## src/rtl/gate_eval_scheduler.sv

```systemverilog
// gate_eval_scheduler: round-robin arbiter that serialises NUM_REQ requesters onto one
// shared multi-input gate evaluator. It latches the winning lamp vector onto gate_in and
// waits EVAL_LATENCY cycles. It then samples gate_out and returns the result to the
// winning requester with a one-cycle rsp_valid pulse.
// Optional build macro GATE_SCHED_STATS_EN adds a saturating eval_count output.
module gate_eval_scheduler #(
    parameter int unsigned NUM_REQ      = 4,
    parameter int unsigned INPUT_COUNT  = 2,
    parameter int unsigned EVAL_LATENCY = 1
) (
    input  logic                           clk,
    input  logic                           logic_reset,
    input  logic [NUM_REQ-1:0]             req_valid,
    input  logic [NUM_REQ*INPUT_COUNT-1:0] req_data,
    output logic [NUM_REQ-1:0]             req_ready,
    output logic [INPUT_COUNT-1:0]         gate_in,
    input  logic                           gate_out,
    output logic [NUM_REQ-1:0]             rsp_valid,
    output logic                           rsp_data,
    output logic                           busy
`ifdef GATE_SCHED_STATS_EN
    ,
    output logic [15:0]                    eval_count
`endif
);

    localparam int unsigned IdxW = (NUM_REQ > 1) ? $clog2(NUM_REQ) : 1;

    typedef enum logic [1:0] {
        StIdle = 2'd0,
        StWait = 2'd1,
        StResp = 2'd2
    } state_e;

    state_e                 state_q, state_d;
    logic [INPUT_COUNT-1:0] gate_in_q, gate_in_d;
    logic [IdxW-1:0]        grant_q, grant_d;
    logic [IdxW-1:0]        last_grant_q, last_grant_d;
    logic [2:0]             cnt_q, cnt_d;
    logic                   rsp_data_q, rsp_data_d;

    logic                   sel_found;
    logic [IdxW-1:0]        sel_idx;
    logic [IdxW-1:0]        cand_idx;
    logic [INPUT_COUNT-1:0] sel_data;
    logic [INPUT_COUNT-1:0] req_slice [NUM_REQ];

    // Unpack the flat request bus so the arbiter can index a requester directly.
    for (genvar g = 0; g < NUM_REQ; g++) begin : g_slice
        assign req_slice[g] = req_data[g*INPUT_COUNT +: INPUT_COUNT];
    end

    // Round-robin pick: first valid requester scanning upward from last_grant+1, wrapping.
    always_comb begin
        sel_found = 1'b0;
        sel_idx   = '0;
        sel_data  = '0;
        cand_idx  = '0;
        for (int unsigned k = 1; k <= NUM_REQ; k++) begin
            cand_idx = IdxW'((32'(last_grant_q) + k) % NUM_REQ);
            if (!sel_found && req_valid[cand_idx]) begin
                sel_found = 1'b1;
                sel_idx   = cand_idx;
                sel_data  = req_slice[cand_idx];
            end
        end
    end

    // Next-state logic: accept in idle, count down the evaluator latency, then respond.
    always_comb begin
        state_d      = state_q;
        gate_in_d    = gate_in_q;
        grant_d      = grant_q;
        last_grant_d = last_grant_q;
        cnt_d        = cnt_q;
        rsp_data_d   = rsp_data_q;
        unique case (state_q)
            StIdle: begin
                if (sel_found) begin
                    gate_in_d = sel_data;
                    grant_d   = sel_idx;
                    cnt_d     = 3'(EVAL_LATENCY);
                    state_d   = StWait;
                end
            end
            StWait: begin
                if (cnt_q == 3'd0) begin
                    rsp_data_d = gate_out;
                    state_d    = StResp;
                end else begin
                    cnt_d = cnt_q - 3'd1;
                end
            end
            StResp: begin
                last_grant_d = grant_q;
                state_d      = StIdle;
            end
            default: state_d = StIdle;
        endcase
    end

    // State registers with synchronous active-low reset; reset abandons any transaction.
    always_ff @(posedge clk) begin
        if (!logic_reset) begin
            state_q      <= StIdle;
            gate_in_q    <= '0;
            grant_q      <= '0;
            last_grant_q <= IdxW'(NUM_REQ - 1);
            cnt_q        <= '0;
            rsp_data_q   <= 1'b0;
        end else begin
            state_q      <= state_d;
            gate_in_q    <= gate_in_d;
            grant_q      <= grant_d;
            last_grant_q <= last_grant_d;
            cnt_q        <= cnt_d;
            rsp_data_q   <= rsp_data_d;
        end
    end

    // Outputs: ready is combinational in idle and held low while reset is asserted.
    always_comb begin
        req_ready = '0;
        rsp_valid = '0;
        if (logic_reset && (state_q == StIdle) && sel_found) begin
            req_ready[sel_idx] = 1'b1;
        end
        if (state_q == StResp) begin
            rsp_valid[grant_q] = 1'b1;
        end
    end

    assign gate_in  = gate_in_q;
    assign rsp_data = rsp_data_q;
    assign busy     = (state_q != StIdle);

`ifdef GATE_SCHED_STATS_EN
    logic [15:0] eval_count_q, eval_count_d;

    // Count completed responses, saturating at all-ones.
    always_comb begin
        eval_count_d = eval_count_q;
        if ((state_q == StResp) && (eval_count_q != 16'hFFFF)) begin
            eval_count_d = eval_count_q + 16'd1;
        end
    end

    // Statistics register, cleared by reset.
    always_ff @(posedge clk) begin
        if (!logic_reset) begin
            eval_count_q <= '0;
        end else begin
            eval_count_q <= eval_count_d;
        end
    end

    assign eval_count = eval_count_q;
`endif

endmodule

```

## config.mk

```make
export PLATFORM = ihp-sg13g2
export DESIGN_NAME = gate_eval_scheduler
export DESIGN_NICKNAME = d
export VERILOG_FILES = /design/src/rtl/gate_eval_scheduler.sv
export SDC_FILE = /design/constraint.sdc
export NUM_CORES = 1
export LEC_CHECK = 0
export BUFFER_PORTS_ARGS = -buffer_cell sg13g2_buf_2
export CAP_MARGIN = 20
export CORE_AREA = 18 18 81 84
export DETAILED_ROUTE_END_ITERATION = 7
export DIE_AREA = 0 0 99 102
export GPL_TIMING_DRIVEN = 1
export MAX_ROUTING_LAYER = Metal4
export SKIP_CTS_REPAIR_TIMING = 1
export SLEW_MARGIN = 10
export SYNTH_ARGS = -nofsm -noshare
export SYNTH_HDL_FRONTEND = slang
export SYNTH_SLANG_ARGS = --single-unit
```

## constraint.sdc

```tcl
create_clock -name clk -period 1.93 [get_ports clk]
set_input_delay 0.0965 -clock clk [delete_from_list [all_inputs] [get_ports clk]]
set_output_delay 0.0965 -clock clk [all_outputs]
set_load 0.02 [all_outputs]
```

==> results of run 1 <==
cell families after synthesis:
family,share of synthesized area [%]
AND/OR/NAND/NOR,31.97
AO/OA/AOI/OAI,15.98
flip-flops,36.99
buffers and inverters,7.535
multiplexers,7.078
other,0.4567
through the flow:
| step | total power, W | setup WS (ns) | cells | hold slack (ns) |
|---|---|---|---|---|
| 2_1_floorplan | 0.0004721 | 0.9384 | 120 | 0.1836 |
| 5_1_grt | 0.0006174 | 0.2883 | 150 | 0.1065 |
| 3_3_place_gp | 0.0005075 | 0.6750 | 147 | 0.2805 |
| 6_report | 0.0005858 | 0.4965 | 150 | 0.1068 |
| 4_1_cts | 0.0005900 | 0.4588 | 150 | 0.1057 |
| 3_5_place_dp | 0.0005099 | 0.6710 | 147 | 0.2914 |
registers in the layout, summed over array words and instances (netlist names):
name	cells
state_q	2
rsp_data	1
last_grant_q	2
gate_in	2
grant_q	2
cnt_q	3
how the worst min path moves through the flow:
stage	startpoint	endpoint	slack, ns	depth (start not counted)
floorplan	logic_reset	gate_in[0]	0.18	2
global placement	cnt_q[2]	cnt_q[2]	0.28	2
detailed placement	logic_reset	gate_in[1]	0.29	3
CTS	logic_reset	gate_in[0]	0.11	3
global route	logic_reset	gate_in[0]	0.11	3
finish	logic_reset	gate_in[0]	0.11	3
synthesized netlist by cell type, drive strengths merged:
| library cell | instances | area (sq um) |
|---|---|---|
| nor2b | 10 | 94.35 |
| nand3b | 1 | 12.70 |
| nand2 | 10 | 72.58 |
| or2 | 1 | 9.072 |
| and3 | 1 | 12.70 |
| nand2b | 6 | 59.88 |
| nand4 | 2 | 21.77 |
| o21ai | 12 | 108.9 |
| mux2 | 6 | 112.5 |
| nor2 | 10 | 79.83 |
| a221oi | 3 | 43.55 |
| a21oi | 7 | 68.95 |
| nand3 | 4 | 36.29 |
| tiehi | 1 | 7.258 |
| dfrbpq | 12 | 587.9 |
| buf | 4 | 85.28 |
| nor3 | 5 | 45.36 |
| inv | 4 | 34.47 |
| and2 | 7 | 63.50 |
| a22oi | 3 | 32.55 |
worst max-delay path, delay by kind of cell, from the launching register on:
family | cells | cell delay (ns)
AO/OA/AOI/OAI | 2 | 0.38
buffers and inverters | 3 | 0.35
flip-flops | 1 | 0.20
AND/OR/NAND/NOR | 2 | 0.24
power by group:
part	switching, W	internal, W
clock network	0.0000505	0.0000312
registers	0.0000106	0.000355
logic	0.0000747	0.0000636
total	0.000136	0.000450
placed cells by master, fill, tap and decap left out, drive strengths merged, types with 5 or more instances in the layout:
cell / synthesis / routed
nor2: 10 / 10
dfrbpq: 12 / 12
nor3: 5 / 5
buf: 4 / 34
nor2b: 10 / 10
nand2b: 6 / 6
a21oi: 7 / 7
nand2: 10 / 10
tiehi: 1 / 12
and2: 7 / 7
o21ai: 12 / 12
mux2: 6 / 6
layout make-up:
cell class | count | share of cell area, %
Clock buffer | 3 | 1.445
Inverter | 4 | 1.830
Multi-Input combinational cell | 88 | 46.44
Sequential cell | 12 | 31.21
Tie cell | 12 | 4.624
Timing Repair Buffer | 31 | 14.45
layer usage:
layer,up-vias,wire length [microns],GRT usage [%]
Metal1,455,-,-
Metal2,361,1727,10.81
Metal3,8,1290,7.246
Metal4,0,31,0
Metal5,-,0,-
==> impl_results.md, run 1 <==
* CTS tree: done
* Reg2Reg Launch Point: last_grant_q[0]
* Outcome: completed
* Final min period at 1.433 ns
* Pwr dens at 311.1 nW/um^2
* Syn Inst Count at 109
* Htree depth at 1
* Pin count of the biggest net entering global routing at 9
* Gr usage total at 6.120%
* Vias in the first global route at 840
* Library cells used by synthesis at 29
* Pleak at 141.8 nW
* Final Hold Vio Count at 0
* YS warnings at 1
* Fmax at 697.6 MHz
* Clock Latency Late Sink at 0.17 ns
* CP endpoint: req_ready[3]
* Critical path capture point type: output port
* Setup crit start: last_grant_q[0]
* HP Class: in2reg
* Iter 0 DRT Violations at 40
* CTS root buf: buf_2
* Initial cell density of the core at 39.64%
* Flops & latches, synth at 12
* Total congestion overflow at 0
* Drt drc at 0
* Slowest cell delay on critical path at 0.31 ns
* Finished Core Util at 46.97%
* Post-DP HPWL at 2533 microns
* CP Class: reg2out
* Setup TNS at 0 ns
* CP max-delay cell: a221oi_1
* Finished Cell Area at 1883 sq um
* Mapped Area at 1589 sq um
* RSZ-0062 raised after global routing: no
* Seq/Total Area, Yosys at 36.99%
* Final WL at 3048 microns
* Sink Count at 12
* Worst path required time at 1.83 ns
* Startpoint class of the critical path: flip-flop
* FF/Latch Area at 587.9 sq um
* Vias at 824
* Area of the multi-input gates at 874.5 sq um
* Critical Path AT at 1.34 ns
* IO Pins at 27
* Area Growth Syn to Fin at 18.49%
* Final weighted congestion in routability-driven placement at 0.6372
* R2r setup slk at 0.75 ns
* Share of cells above drive strength 1 at 24.67%
* Critical-path cell list: buf_1 > inv_8 > o21ai_1 > a221oi_1 > nand3_1 > nor2b_1 > buf_2
* Crit Path Max Fanout at 8
* Reg2Reg Depth at 6
* IO Port Bufs at 26
* Post-synthesis area per instance at 14.58 sq um
* DP Area at 1856 sq um
* Fill cells at 251
* Final Max Tran Viols at 0
* Routed length per instance at 20.32 microns
* TritonCTS Buffers at 3
* Nets at 167
* Die span in x at 99 microns
* Slew of the pin with the lowest slew margin at 0.3162 ns
* # diodes at 0
* Clock Tree Buf Depth at 2
* Period utilization at 74.27%
* Finish-stage setup viols at 0
* Clock transition at path regs at 0.07 ns
* Core area at 4010 sq um
* Max-Cap Viols at 0
* Initial antenna violation count at 0
* Tap cells at 0
* Row cnt at 17
* Max-fanout violation count at 0
* Pre-antenna DRT Iters at 4
* Max Clock Skew at 0.004560 ns
* DR vias/cell at 5.493
* Die height at 102 microns
* Die area at 10100 sq um
* Worst IR Drop VDD at 1.695 mV
* Number of routed nets with antenna violations at 0
* Reg-to-Reg End: grant_q[1]
* Slew HR at 87.39%
* First-pass GRT wire length at 4982 microns
Power figures use the tool's default switching activity.
==> run 2: changes to the inputs <==
--- a/config.mk
+++ b/config.mk
@@ -12,6 +12,7 @@
 export DIE_AREA = 0 0 99 102
 export GPL_TIMING_DRIVEN = 1
 export MAX_ROUTING_LAYER = Metal4
+export PLACE_DENSITY = 0.67
 export SKIP_CTS_REPAIR_TIMING = 1
 export SLEW_MARGIN = 10
 export SYNTH_ARGS = -nofsm -noshare
==> constraint.sdc (replaced) <==
create_clock -name clk -period 1.23 [get_ports clk]
set_input_delay 0.0615 -clock clk [delete_from_list [all_inputs] [get_ports clk]]
set_output_delay 0.0615 -clock clk [all_outputs]
set_load 0.02 [all_outputs]
==> run 2 against run 1 <==
Effect of this change:
- first-iteration DRC count is 45% higher
- clock skew increased by 0.0019 ns
- sequential share of layout area down 1.8 points
==> impl_results.md, run 2 (synthesis results as in run 1) <==
* Outcome: completed
* Vias in the first global route at 833 (-0.83%)
* CP endpoint: req_ready[3]
* Setup WS pre-CTS at 0.1347 ns (-0.5364 ns)
* R2r setup slk at 0.18 ns (-0.57 ns)
* FF/Latch Area at 591.5 sq um (+0.62%)
* Final min period at 1.133 ns
* HP Start: logic_reset
* Share of cells above drive strength 1 at 28.75% (+4.1 points)
* Commonest non-fill, non-tap cell in the layout: buf_2
* Max-Cap Viols at 0 (unchanged)
* Drt drc at 0 (unchanged)
* Iter 0 DRT Violations at 58 (+45%)
* Initial antenna violation count at 0 (unchanged)
* Startpoint class of the critical path: flip-flop
* Fmax at 882.9 MHz
* Final WL at 3216 microns (+5.5%)
* Max reg flops at 3 (unchanged)
* Final Hold Vio Count at 0 (unchanged)
* Final std cells w/o fill at 160 (+6.7%)
* Most frequent cells in the layout: buf_2, o21ai_1, tiehi
* Final weighted congestion in routability-driven placement at 0.6313 (-0.93%)
* Htree depth at 1 (unchanged)
* Tap cells at 0 (unchanged)
* IO Pins at 27 (unchanged)
* IO Port Bufs at 26 (unchanged)
* Die height at 102 microns (unchanged)
* Reg2Reg Launch Point: last_grant_q[0]
* Number of routed nets with antenna violations at 0 (unchanged)
* # diodes at 0 (unchanged)
* Fill cells at 247 (-1.6%)
* PnR Total Power at 0.0009561 W (+63%)
* Post-DP HPWL at 2557 microns (+0.97%)
* HP Class: in2reg
* Critical Path AT at 1.07 ns (-0.27 ns)
* Max Clock Skew at 0.006446 ns (+0.001885 ns)
* Max-fanout violation count at 0 (unchanged)
* TritonCTS Buffers at 3 (unchanged)
* Period utilization at 92.09%
* Slew of the pin with the lowest slew margin at 0.1815 ns (-0.1347 ns)
* Setup TNS at 0 ns (unchanged)
* Setup crit start: last_grant_q[0]
* Die span in x at 99 microns (unchanged)
* Slew HR at 92.76% (+5.4 points)
* Pwr dens at 475.6 nW/um^2 (+53%)
* CP Class: reg2out
* Pre-antenna DRT Iters at 4 (unchanged)
* Final Max Tran Viols at 0 (unchanged)
* DR vias/cell at 5.281 (-3.9%)
* Clock transition at path regs at 0.07 ns (about the same)
* Core area at 4010 sq um (unchanged)
* First-pass GRT wire length at 4845 microns (-2.7%)
* Final worst setup slack at 0.09732 ns (-0.3992 ns)
* Crit Path Max Fanout at 4 (-4)
* Worst IR Drop VDD at 5.445 mV (+220%)
* Pin count of the biggest net entering global routing at 9 (unchanged)
* CTS root buf: buf_2
* Finish-stage setup viols at 0 (unchanged)
* Hold Slack at 0.08072 ns (-0.02609 ns)
* Area of the multi-input gates at 889.1 sq um (+1.7%)
* Reg-to-Reg End: gate_in[0]
* Total congestion overflow at 0 (unchanged)
* Gr usage total at 5.947% (-0.17 points)
* Worst path required time at 1.17 ns (-0.66 ns)
* Initial cell density of the core at 39.64% (unchanged)
* Vias at 845 (+2.5%)
* Top reg by flops: cnt_q
* Sink Count at 12 (unchanged)
* Critical path capture point type: output port
* Reg2Reg Depth at 6 (unchanged)
* Die area at 10100 sq um (unchanged)
* Clock Latency Late Sink at 0.17 ns (about the same)
* Area Growth Syn to Fin at 26.48%
* Placed instance count at 149 (+1.4%)
* Row cnt at 17 (unchanged)
* Routed length per instance at 20.10 microns (-1.1%)
* CTS tree: done
* Clock Tree Buf Depth at 2 (unchanged)
* Pleak at 135.0 nW (-4.8%)
* Nets at 177 (+6.0%)
## run 2: worst max-delay path, cell delays in order (launching register included)
cell      delay (ns)
dfrbpq_2        0.24
inv_8           0.03
o21ai_1         0.07
a221oi_1        0.14
buf_2           0.14
nand3_1         0.11
nor2b_1         0.07
buf_2           0.11
## run 2: metrics by stage
stage | instance area [sq um] | util (%)
3_5_place_dp | 1874 | 46.74
2_1_floorplan | 1669 | -
6_report | 2010 | 50.14
5_1_grt | 2010 | 50.14
4_1_cts | 1901 | 47.42
3_3_place_gp | 1874 | 46.74
## run 2: how the worst min path moves through the flow
stage / to / slack (ns) / depth (start not counted)
6_report: gate_in[1] / 0.08 / 3
4_1_cts: gate_in[0] / 0.07 / 3
3_5_place_dp: gate_in[0] / 0.25 / 3
5_1_grt: gate_in[0] / 0.07 / 3
3_3_place_gp: gate_in[1] / 0.26 / 3
2_1_floorplan: gate_in[0] / 0.15 / 2
## run 2: final cells by class
| class | count | share of cell area [%] |
|---|---|---|
| multi-input combinational | 88 | 44.22 |
| sequential | 12 | 29.42 |
| timing repair buffer | 41 | 18.95 |
| tie | 12 | 4.332 |
| inverter | 4 | 1.715 |
| clock buffer | 3 | 1.354 |
## run 2: layer usage
layer	global-route usage, %	part of all wire (%)	up-vias	wire length (microns)
Metal1	-	-	475	-
Metal2	10.48	58	364	1867
Metal4	0	0.53	0	17
Metal5	-	0	-	0
Metal3	7.061	41	6	1332
## run 2: where the power goes
group | switching, W | internal, W
clock | 0.0000777 | 0.0000489
sequential | 0.0000195 | 0.000559
combinational | 0.000125 | 0.000126
==> run 3: changes to the inputs <==
--- a/config.mk
+++ b/config.mk
@@ -7,13 +7,11 @@
 export LEC_CHECK = 0
 export BUFFER_PORTS_ARGS = -buffer_cell sg13g2_buf_2
 export CAP_MARGIN = 20
-export CORE_AREA = 18 18 81 84
+export CORE_AREA = 20 20 83 86
 export DETAILED_ROUTE_END_ITERATION = 7
-export DIE_AREA = 0 0 99 102
+export DIE_AREA = 0 0 103 106
 export GPL_TIMING_DRIVEN = 1
 export MAX_ROUTING_LAYER = Metal4
-export PLACE_DENSITY = 0.67
-export SKIP_CTS_REPAIR_TIMING = 1
 export SLEW_MARGIN = 10
 export SYNTH_ARGS = -nofsm -noshare
 export SYNTH_HDL_FRONTEND = slang
==> constraint.sdc (replaced) <==
create_clock -name clk -period 1.3 [get_ports clk]
set_input_delay 0.065 -clock clk [delete_from_list [all_inputs] [get_ports clk]]
set_output_delay 0.065 -clock clk [all_outputs]
set_load 0.02 [all_outputs]
==> run 3 against run 2 <==
Effect of this change:
- non-clock buffer count down 7
- final cell count down 4.4%
- sequential share of layout area rose by 1.4 points
- die area is 8.1% higher
- first-iteration DRC count is 8.6% higher
- total power decreased by 8.3%
- register-to-register slack about the same
- worst setup slack improved by 0.029 ns
- worst hold slack improved by 0.0076 ns
- core utilization up 0.49 points
- via count is 0.36% lower
- clock skew fell by 0.0043 ns
==> impl_results.md, run 3 (synthesis results as in run 1) <==
* Routed length per instance at 20.67 microns (+2.9%)
* Critical path capture point type: output port
* Pwr dens at 458.9 nW/um^2 (-3.5%)
* Max-fanout violation count at 0 (unchanged)
* Top reg by flops: cnt_q
* Slew of the pin with the lowest slew margin at 0.2545 ns (+0.07303 ns)
* Slowest cell delay on critical path at 0.26 ns (+0.02 ns)
* Pre-antenna DRT Iters at 4 (unchanged)
* Clock Tree Buf Depth at 2 (unchanged)
* CTS root buf: buf_2
* R2r setup slk at 0.18 ns (about the same)
* Max Clock Skew at 0.002116 ns (-0.004330 ns)
* Pleak at 122.2 nW (-9.5%)
* Finished Cell Area at 1911 sq um (-5.0%)
* Share of cells above drive strength 1 at 26.14% (-2.6 points)
* Max-Cap Viols at 0 (unchanged)
* Worst Path Buf+Inv at 3 (unchanged)
* Most frequent cells in the layout: buf_2, o21ai_1, tiehi
* Fill cells at 245 (-0.81%)
* Nets at 170 (-4.0%)
* Hold EP: state_q[0]
* Reg2Reg Depth at 6 (unchanged)
* PnR Total Power at 0.0008768 W (-8.3%)
* Cell mode on critical path: buf_2
* Final weighted congestion in routability-driven placement at 0.6157 (-2.5%)
* Number of routed nets with antenna violations at 0 (unchanged)
* Setup crit start: last_grant_q[0]
* Core area at 3774 sq um (-5.9%)
* CTS tree: done
* Commonest non-fill, non-tap cell in the layout: buf_2
* Die area at 10920 sq um (+8.1%)
* Total congestion overflow at 0 (unchanged)
* Final Hold Vio Count at 0 (unchanged)
* Final WL at 3163 microns (-1.6%)
* First-pass GRT wire length at 5040 microns (+4.0%)
* Drt drc at 0 (unchanged)
* Outcome: completed
* Vias in the first global route at 875 (+5.0%)
* CTS Hold Bufs at 0
* Area Growth Syn to Fin at 20.21%
* Worst path required time at 1.24 ns (+0.07 ns)
* HP Class: in2reg
* Die span in x at 103 microns (+4.0%)
* DR vias/cell at 5.503 (+4.2%)
* DP Area at 1858 sq um (-0.87%)
* CP Class: reg2out
* Critical Path AT at 1.11 ns (+0.04 ns)
* Post-DP HPWL at 2608 microns (+2.0%)
* Final Max Tran Viols at 0 (unchanged)
* Startpoint class of the critical path: flip-flop
* Reg-to-Reg End: gate_in[0]
* Critical-path cell list: inv_8 > o21ai_1 > a221oi_1 > buf_2 > nand3_1 > nor2_1 > buf_2
* Setup TNS at 0 ns (unchanged)
* Fmax at 852.4 MHz
* CP max-delay cell: dfrbpq_1
* Period utilization at 90.25%
* Pin count of the biggest net entering global routing at 9 (unchanged)
* Iter 0 DRT Violations at 63 (+8.6%)
* Tap cells at 0 (unchanged)
* Row cnt at 16 (-1)
* Finish-stage setup viols at 0 (unchanged)
* TritonCTS Buffers at 3 (unchanged)
* Initial cell density of the core at 42.12% (+2.5 points)
* RSZ-0062 raised after global routing: no
* IO Pins at 27 (unchanged)
* Crit Path Max Fanout at 4 (unchanged)
* # diodes at 0 (unchanged)
* HP Start: logic_reset
* Hold-critical path depth at 2 (-1)
* Htree depth at 1 (unchanged)
* Clock transition at path regs at 0.07 ns (about the same)
* Max reg flops at 3 (unchanged)
* Initial antenna violation count at 0 (unchanged)
* Gr usage total at 5.834% (-0.11 points)
* Critical path's top delay family: buffers and inverters
* Worst IR Drop VDD at 4.709 mV (-14%)
* Die height at 106 microns (+3.9%)
* Reg2Reg Launch Point: last_grant_q[0]
* Clock Latency Late Sink at 0.17 ns (about the same)
* Vias at 842 (-0.36%)
* IO Port Bufs at 26 (unchanged)
* Sink Count at 12 (unchanged)
* Slew HR at 89.85% (-2.9 points)
* Final min period at 1.173 ns
[run 3: layout make-up]
cell class                 count  area, sq um  area share, %
tie                           12        87.09          4.558
multi-input combinational     88        874.5          45.77
sequential                    12        589.7          30.86
clock buffer                   3        27.22          1.425
timing repair buffer          34        297.6          15.57
inverter                       4        34.47          1.804
[run 3: worst max-delay path by stage]
stage          cells after the start           end  slack [ns]
6_report                           7  req_ready[2]        0.13
5_1_grt                            7  req_ready[2]        0.04
4_1_cts                            6  req_ready[2]        0.02
3_5_place_dp                       6    gate_in[0]        0.23
3_3_place_gp                       6    gate_in[0]        0.28
2_1_floorplan                      6  req_ready[3]        0.34
[run 3: metal layers]
metal   track usage [%]  wire length, microns
Metal2            11.03                  1858
Metal3            6.287                  1293
Metal4                0                    11
Metal5                -                     0
[run 3: where the power goes]
group | internal (W) | switching [W]
clock network | 0.0000463 | 0.0000756
registers | 0.000528 | 0.0000175
logic | 0.0000990 | 0.000110
total | 0.000673 | 0.000203
[run 3: repair_timing]
| item | in CTS | in global routing |
|---|---|---|
| gates resized for setup | 0 | 1 |
| setup buffers | 0 | 3 |
| endpoints found under the setup margin | 0 | 3 |
[run 3: through the flow]
step	cells	util (%)	hold WS, ns	setup WS, ns
floorplan	120	-	0.1521	0.3399
global placement	147	49.23	0.2656	0.2826
detailed placement	147	49.23	0.2680	0.2328
CTS	150	49.95	0.07995	0.02477
global route	153	50.63	0.07579	0.03996
finish	153	50.63	0.08829	0.1268
